<file path="config.mk">
export PLATFORM = ihp-sg13g2
export DESIGN_NAME = fft_mag_peak
export DESIGN_NICKNAME = d
export VERILOG_FILES = /design/src/rtl/fft_mag_peak.sv
export SDC_FILE = /design/constraint.sdc
export NUM_CORES = 2
export LEC_CHECK = 0
export BUFFER_PORTS_ARGS = -buffer_cell sg13g2_buf_2
export CAP_MARGIN = 10
export CELL_PAD_IN_SITES_DETAIL_PLACEMENT = 0
export CELL_PAD_IN_SITES_GLOBAL_PLACEMENT = 1
export CORE_UTILIZATION = 51
export CTS_CLUSTER_SIZE = 6
export DETAILED_ROUTE_END_ITERATION = 7
export HOLD_SLACK_MARGIN = 0.03
export PLACE_DENSITY_LB_ADDON = 0.05
export SETUP_SLACK_MARGIN = 0.05
export SLEW_MARGIN = 20
export SYNTH_ARGS = -nofsm -noshare
export SYNTH_HDL_FRONTEND = slang
export SYNTH_SLANG_ARGS = --single-unit
export TNS_END_PERCENT = 10
</file>
<file path="constraint.sdc">
create_clock -name clk -period 4.3 [get_ports clk]
set_input_delay 0.215 -clock clk [delete_from_list [all_inputs] [get_ports clk]]
set_output_delay 0.215 -clock clk [all_outputs]
set_load 0.01 [all_outputs]
</file>
<file path="src/rtl/fft_mag_peak.sv">
// Squared-magnitude post-processor for natural-order FFT bins, with a
// per-frame peak search reporting the first bin holding the largest magnitude.
module fft_mag_peak #(
  parameter int unsigned N_POINTS   = 64,
  parameter int unsigned DATA_WIDTH = 16,
  parameter int unsigned SKIP_DC    = 0
) (
  input  logic                          clk,
  input  logic                          rst_n,
  input  logic                          clear,
  input  logic signed [DATA_WIDTH-1:0]  in_real,
  input  logic signed [DATA_WIDTH-1:0]  in_imag,
  input  logic                          in_valid,
  output logic [2*DATA_WIDTH-1:0]       mag_out,
  output logic [$clog2(N_POINTS)-1:0]   mag_bin,
  output logic                          mag_valid,
  output logic [$clog2(N_POINTS)-1:0]   peak_bin,
  output logic [2*DATA_WIDTH-1:0]       peak_mag,
  output logic                          peak_valid
);

  localparam int unsigned BW = $clog2(N_POINTS);
  localparam int unsigned MW = 2 * DATA_WIDTH;
  localparam logic [BW-1:0] FIRST_BIN = (SKIP_DC != 0) ? BW'(1) : '0;
  localparam logic [BW-1:0] LAST_BIN  = BW'(N_POINTS - 1);

  logic [BW-1:0]        cnt_q, cnt_d;
  logic signed [MW-1:0] re2_q, re2_d, im2_q, im2_d;
  logic [BW-1:0]        bin1_q, bin1_d;
  logic                 v1_q, v1_d;
  logic [MW-1:0]        mag_q, mag_d;
  logic [BW-1:0]        bin2_q, bin2_d;
  logic                 v2_q, v2_d;
  logic [MW-1:0]        run_mag_q, run_mag_d;
  logic [BW-1:0]        run_bin_q, run_bin_d;
  logic [MW-1:0]        peak_mag_q, peak_mag_d;
  logic [BW-1:0]        peak_bin_q, peak_bin_d;
  logic                 peak_valid_q, peak_valid_d;

  logic                 accept;
  logic signed [MW-1:0] re_ext, im_ext;
  logic                 consider, take, last;
  logic [MW-1:0]        cand_mag;
  logic [BW-1:0]        cand_bin;

  always_comb begin
    accept = in_valid && !clear;
    re_ext = {{DATA_WIDTH{in_real[DATA_WIDTH-1]}}, in_real};
    im_ext = {{DATA_WIDTH{in_imag[DATA_WIDTH-1]}}, in_imag};

    cnt_d  = cnt_q;
    if (clear)       cnt_d = '0;
    else if (accept) cnt_d = cnt_q + 1'b1;

    re2_d  = accept ? re_ext * re_ext : re2_q;
    im2_d  = accept ? im_ext * im_ext : im2_q;
    bin1_d = accept ? cnt_q : bin1_q;
    v1_d   = accept;

    mag_d  = $unsigned(re2_q) + $unsigned(im2_q);
    bin2_d = v1_q ? bin1_q : bin2_q;
    v2_d   = v1_q && !clear;

    // Tracker works on the value entering stage 2 so the peak result lands
    // on the same edge as the last bin's magnitude.
    consider = v1_q && !clear && !((SKIP_DC != 0) && (bin1_q == '0));
    take     = (bin1_q == FIRST_BIN) || (mag_d > run_mag_q);
    cand_mag = take ? mag_d  : run_mag_q;
    cand_bin = take ? bin1_q : run_bin_q;
    last     = v1_q && !clear && (bin1_q == LAST_BIN);

    run_mag_d = run_mag_q;
    run_bin_d = run_bin_q;
    if (clear) begin
      run_mag_d = '0;
      run_bin_d = '0;
    end else if (consider) begin
      run_mag_d = cand_mag;
      run_bin_d = cand_bin;
    end

    peak_mag_d   = last ? cand_mag : peak_mag_q;
    peak_bin_d   = last ? cand_bin : peak_bin_q;
    peak_valid_d = last;
  end

  always_ff @(posedge clk or negedge rst_n) begin
    if (!rst_n) begin
      cnt_q        <= '0;
      re2_q        <= '0;
      im2_q        <= '0;
      bin1_q       <= '0;
      v1_q         <= 1'b0;
      mag_q        <= '0;
      bin2_q       <= '0;
      v2_q         <= 1'b0;
      run_mag_q    <= '0;
      run_bin_q    <= '0;
      peak_mag_q   <= '0;
      peak_bin_q   <= '0;
      peak_valid_q <= 1'b0;
    end else begin
      cnt_q        <= cnt_d;
      re2_q        <= re2_d;
      im2_q        <= im2_d;
      bin1_q       <= bin1_d;
      v1_q         <= v1_d;
      if (v1_q) mag_q <= mag_d;
      bin2_q       <= bin2_d;
      v2_q         <= v2_d;
      run_mag_q    <= run_mag_d;
      run_bin_q    <= run_bin_d;
      peak_mag_q   <= peak_mag_d;
      peak_bin_q   <= peak_bin_d;
      peak_valid_q <= peak_valid_d;
    end
  end

  assign mag_out    = mag_q;
  assign mag_bin    = bin2_q;
  assign mag_valid  = v2_q;
  assign peak_bin   = peak_bin_q;
  assign peak_mag   = peak_mag_q;
  assign peak_valid = peak_valid_q;

endmodule

</file>
# == Word level (Yosys, flattened, before mapping) ==
# Cells that the tools add are included.
# W data, S select, Z words.
# totals
ff_bits,193
in_bits,36
out_inout_bits,78
wordCells,35
# op_classes
eq_ne,1
n_reduce_logical,8
multipliers,2
n_addsub,2
mux,8
magnitude_cmp,1
# ops
operator,count
$mux W32,3
$mul A16 B16 Y32,2
$add A32 B32 Y32,1
$gt A32 B32 Y1,1
$mux W6,5
$add A6 B1 Y6 const B,1
$eq A6 B6 Y1 const B,1
$logic_not A6 Y1,1
$reduce_bool A2 Y1,2
$logic_and A1 B1 Y1,3
$logic_not A1 Y1,1
$logic_or A1 B1 Y1,1

# == Longest topological paths before layout ==
# depth
word_depth,6
mapped_depth,30
depth_no_buf,20

# == Least setup slack after synthesis ==
# Ideal clock, no wire load.
# synth_path
path_kind,input -> register
startpoint,input port in_real[7]
endpoint,register re2_q[28]
required_ns,4.174
cell_stages,26
path_buffers,6
path_slack_ns,1.024
arrival_time_ns,3.150
setup_time_ns,0.126
cell_sequence,buf_4 buf_8 nand2_1 xor2_1 a22oi_1 nand4_1 buf_2 and4_1 nor3_1 mux2_1 o21ai_1 buf_1 and4_1 buf_2 nor4_1 nor4_1 xnor2_1 or4_1 buf_2 a21oi_1 o21ai_1 a21oi_1 a21oi_1 o21ai_1 xnor2_1 o21ai_1
# synth_between
elab_chain_cells,1
# synth_rtl
element,line_no,text
from (decl),11,"input logic signed [DATA_WIDTH-1:0] in_real,"
$mul A16 B16 Y32,55,re2_d = accept ? re_ext * re_ext : re2_q;
to (signal assigned),104,re2_q <= re2_d;
to (decl),28,"logic signed [MW-1:0] re2_q, re2_d, im2_q, im2_d;"
# No other way between the ends.
# A chain may end at the register's enable or synchronous reset.

# == Worst setup path after layout ==
# layout_path
startpoint,input port in_imag[3]
endpoint,register im2_q[29]
# layout_between
elab_chain_cells,1
# layout_rtl
element,line_no,text
from (decl),12,"input logic signed [DATA_WIDTH-1:0] in_imag,"
$mul A16 B16 Y32,56,im2_d = accept ? im_ext * im_ext : im2_q;
to (signal assigned),105,im2_q <= im2_d;
to (decl),28,
# No other way between the ends.

==> results_dict.tcl <==
set metrics [dict create \
    postSynthCellCount 6372 \
    worst_pin_slew_ps 504 \
    final_area_um2 71900 \
    instances_no_fill 6266 \
    n_antenna_cell 0 \
    critPathRequiredTime_ps 4450 \
    slew_viol_final 0 \
    die_y_um 414 \
    synth_warnings 1 \
    overflow 0 \
    dr_total_vias 42063 \
    p_int_mw 10.7 \
    drv_cap 0 \
    rows 99 \
    core-area_um2 142000 \
    synth_seq_cells 189 \
    avgSynthCellArea_um2 11.5 \
    firstDrtPassIters 5 \
    io_pins 114 \
    numPortBuffers 113 \
    r2r_cells 20 \
    synthDistinctLibCells 39 \
    muxShareOfSynthArea_pct 2.75 \
    cts_max_level 5 \
    p_sw_share_pct 48.7 \
    whs_ps 103 \
    yosysSeqAreaShare_pct 12.6 \
    drt-initial-drc-count 2682 \
    mappedNetlistNets 6408 \
    synth_ff_type "dfrbpq_1" \
    grtUsageTotal_pct 12.5 \
    dieArea_um2 171000 \
    clk_pin_slew_ps 20 \
    peakVddDrop_mv 18.4 \
    power_frac_seq_pct 16.5 \
    drv_fanout 1 \
    synth_compound_area_share_pct 22.3 \
    clockBufferDepth 3 \
    cts_tree "built" \
    critPathMaxFanout 8 \
    worstSetupPathType "input pin to flip-flop" \
    wl_um 171000 \
    drc 0 \
    cp-end-kind "flip-flop" \
    rsz0062_at_grt "yes" \
    yosys.area_share.simple_pct 30.2 \
    ant_nets 0 \
    synth_top_area_share_pct 13.4 \
    hold_depth 2 \
    place_area_um2 69500 \
    synth_top_area_cell "xnor2_1" \
    synth_xor_area_share_pct 18.5 \
    drive_above_1_share_pct 4.68 \
    fin_nets 6301 \
    pre_cts_slack_ps 12.8 \
    status "finished with violations" \
    via_per_inst 6.71 \
    start_util_pct 51.7 \
    power.switching_mw 10.2 \
    dr_wl_metal3_um 78800 \
    dp.cells 6196 \
    power.density_nw_per_um2 290 \
    grt_pass1_wl_um 265000 \
    setup_viol 0 \
    fillCellCount 8972 \
    setup_ws_ps 326 \
    wl_metal2_um 85300 \
    cts_sinks 189 \
    crit_arrival_ps 4130 \
    fin_tns_setup_ps 0 \
    antenna_found_initial 0 \
    violations "max-fanout violations" \
    worst_clock_skew_ps 17.5 \
    fin_crit_sh_pct 92.4 \
    grt_max_degree 17 \
    numCtsBuffers 49 \
    cts_root_buf "buf_16" \
    hold_violations 0 \
    tap-cell-count 0 \
    timing.slew.headroom_pct 79.9 \
    routed-wl-metal4_um 6900 \
    synth_area_leaders "xnor2_1 13%, dfrbpq_1 13%, o21ai_1 8.3%, nand2_1 6.9%, a21oi_1 5.9%" \
    areaGrowthSynthToFinish_pct -1.82 \
    synth_comb_area_leader "simple AND/OR/NAND/NOR gates" \
    die_w_um 414 \
    p_leak_nw 4600 \
    hold_path.class "input pin to flip-flop" \
    hpwlAfterDp_um 144000 \
    pwr-share-comb_pct 72.5 \
    clk_latency_ps 300 \
    avgRoutedWirePerCell_um 27.3 \
    synth_common_cells "691 x nand2_1, 676 x xnor2_1, 667 x o21ai_1" \
    clkPwrFrac_pct 11.0 \
    finalCriticalPeriod_ps 3970 \
    netlist_area_um2 73200 \
    max_freq_ghz 0.252 \
    cp-start-kind "input pin" \
    yosysMostFrequentCell "nand2_1" \
    globalplace.congestion 0.489 \
    grt_pass1_vias 40631 \
]
-- cells by family after synthesis --
| group | after synthesis |
|---|---|
| AND/OR/NAND/NOR | 2508 |
| buffers and inverters | 1015 |
| multiplexers | 111 |
| XOR/XNOR | 931 |
| flip-flops | 189 |
| AO/OA/AOI/OAI | 1618 |
-- critical path: stages --
cell      delay (ps)
buf_2            110
buf_2            160
buf_1            160
buf_1            160
buf_1            180
and2_1           180
a21oi_1           80
a21oi_1          110
xor2_1           240
xor2_1           190
a221oi_1         190
o21ai_1          110
a22oi_1          130
xnor2_1          120
xnor2_1          260
xnor2_1          230
nand3_1          170
o21ai_1          190
a21o_1           160
a21oi_2           70
o21ai_1          190
a21oi_2          120
o21ai_1          120
mux2_1           180
a22oi_1           70
-- path summary, 6_finish.rpt --
path / endpoint / slack [ps] / start
hold / removal: mag_valid$_DFF_PN0_ / 100 / clear
setup reg to reg: run_bin_q[4]$_DFFE_PN0P_ / 400 / re2_q[3]$_DFFE_PN0P_
max in group asynchronous: bin1_q[3]$_DFFE_PN0P_ / 3060 / rst_n
setup / recovery: im2_q[29]$_DFFE_PN0P_ / 330 / in_imag[3]
hold reg to reg: bin1_q[2]$_DFFE_PN0P_ / 280 / cnt_q[2]$_DFFE_PN0P_
min in group asynchronous: mag_out[10]$_DFFE_PN0P_ / 140 / rst_n
-- repair_timing --
| item | CTS | global route |
|---|---|---|
| hold buffers | 0 | 0 |
| hold endpoints to repair | 0 | 0 |
| resized for setup | 0 | 2 |
| endpoints found under the setup margin | 0 | 48 |
| setup buffers | 0 | 18 |
-- layer usage --
layer | global-route usage (%) | up-vias | share of wire (%)
Metal1 | - | 21367 | -
Metal2 | 29.8 | 19637 | 50
Metal3 | 20.9 | 1051 | 46
Metal4 | 0.224 | 8 | 4.0
Metal5 | 0.0417 | - | 0.11
-- state kept, by name (all words and copies together) (netlist names) --
name	cells
peak_valid	1
peak_mag	32
mag_out	32
mag_bin	6
run_mag_q	32
v1_q	1
peak_bin	6
cnt_q	6
im2_q	30
re2_q	30
mag_valid	1
bin1_q	6
run_bin_q	6
-- power groups by stage --
stage | logic [mW] | clock network, mW | registers [mW]
detailed placement | 15.0 | 0 | 3.45
global placement | 14.9 | 0 | 3.44
CTS | 15.1 | 2.31 | 3.44
finish | 15.1 | 2.30 | 3.43
floorplan | 12.2 | 0 | 3.19
global route | 16.9 | 2.39 | 3.49
-- through the flow --
stage,util [%],power (mW)
after floorplan,-,15.4
after global placement,49.1,18.3
after detailed placement,49.1,18.5
after CTS,50.7,20.8
after global routing,50.8,22.8
final,50.8,20.9
-- cells in the final DEF (no fill, tap or decap), types with 4 or more instances in the layout --
cell	count
a21oi_1	474
buf_8	5
or3_1	32
inv_1	124
a221oi_1	115
nor4_1	67
or4_1	19
nor2_2	5
nand3_1	213
and2_1	179
dfrbpq_1	189
nor3_2	4
or2_1	116
and4_1	36
a21oi_2	16
nand2_1	690
xor2_1	255
mux2_1	111
nand2b_1	158
o21ai_1	667
nand2_2	18
nor2_1	463
buf_16	49
xnor2_1	676
nor3_1	145
buf_2	167
inv_2	10
nor2b_1	102
nand4_1	125
nor4_2	12
and3_1	49
nand3b_1	72
a22oi_1	171
buf_1	550
a21o_1	175
-- final cells by class --
class | instances | area, µm² | area share [%]
inverters | 132 | 742 | 1.03
flip-flops and latches | 189 | 9260 | 12.9
repair buffers | 725 | 5670 | 7.89
clock buffers | 49 | 2220 | 3.09
multi-input cells | 5168 | 54000 | 75.1
clock inverters | 3 | 16.3 | 0.0227
Note: power is estimated with default switching activity, not from simulation.
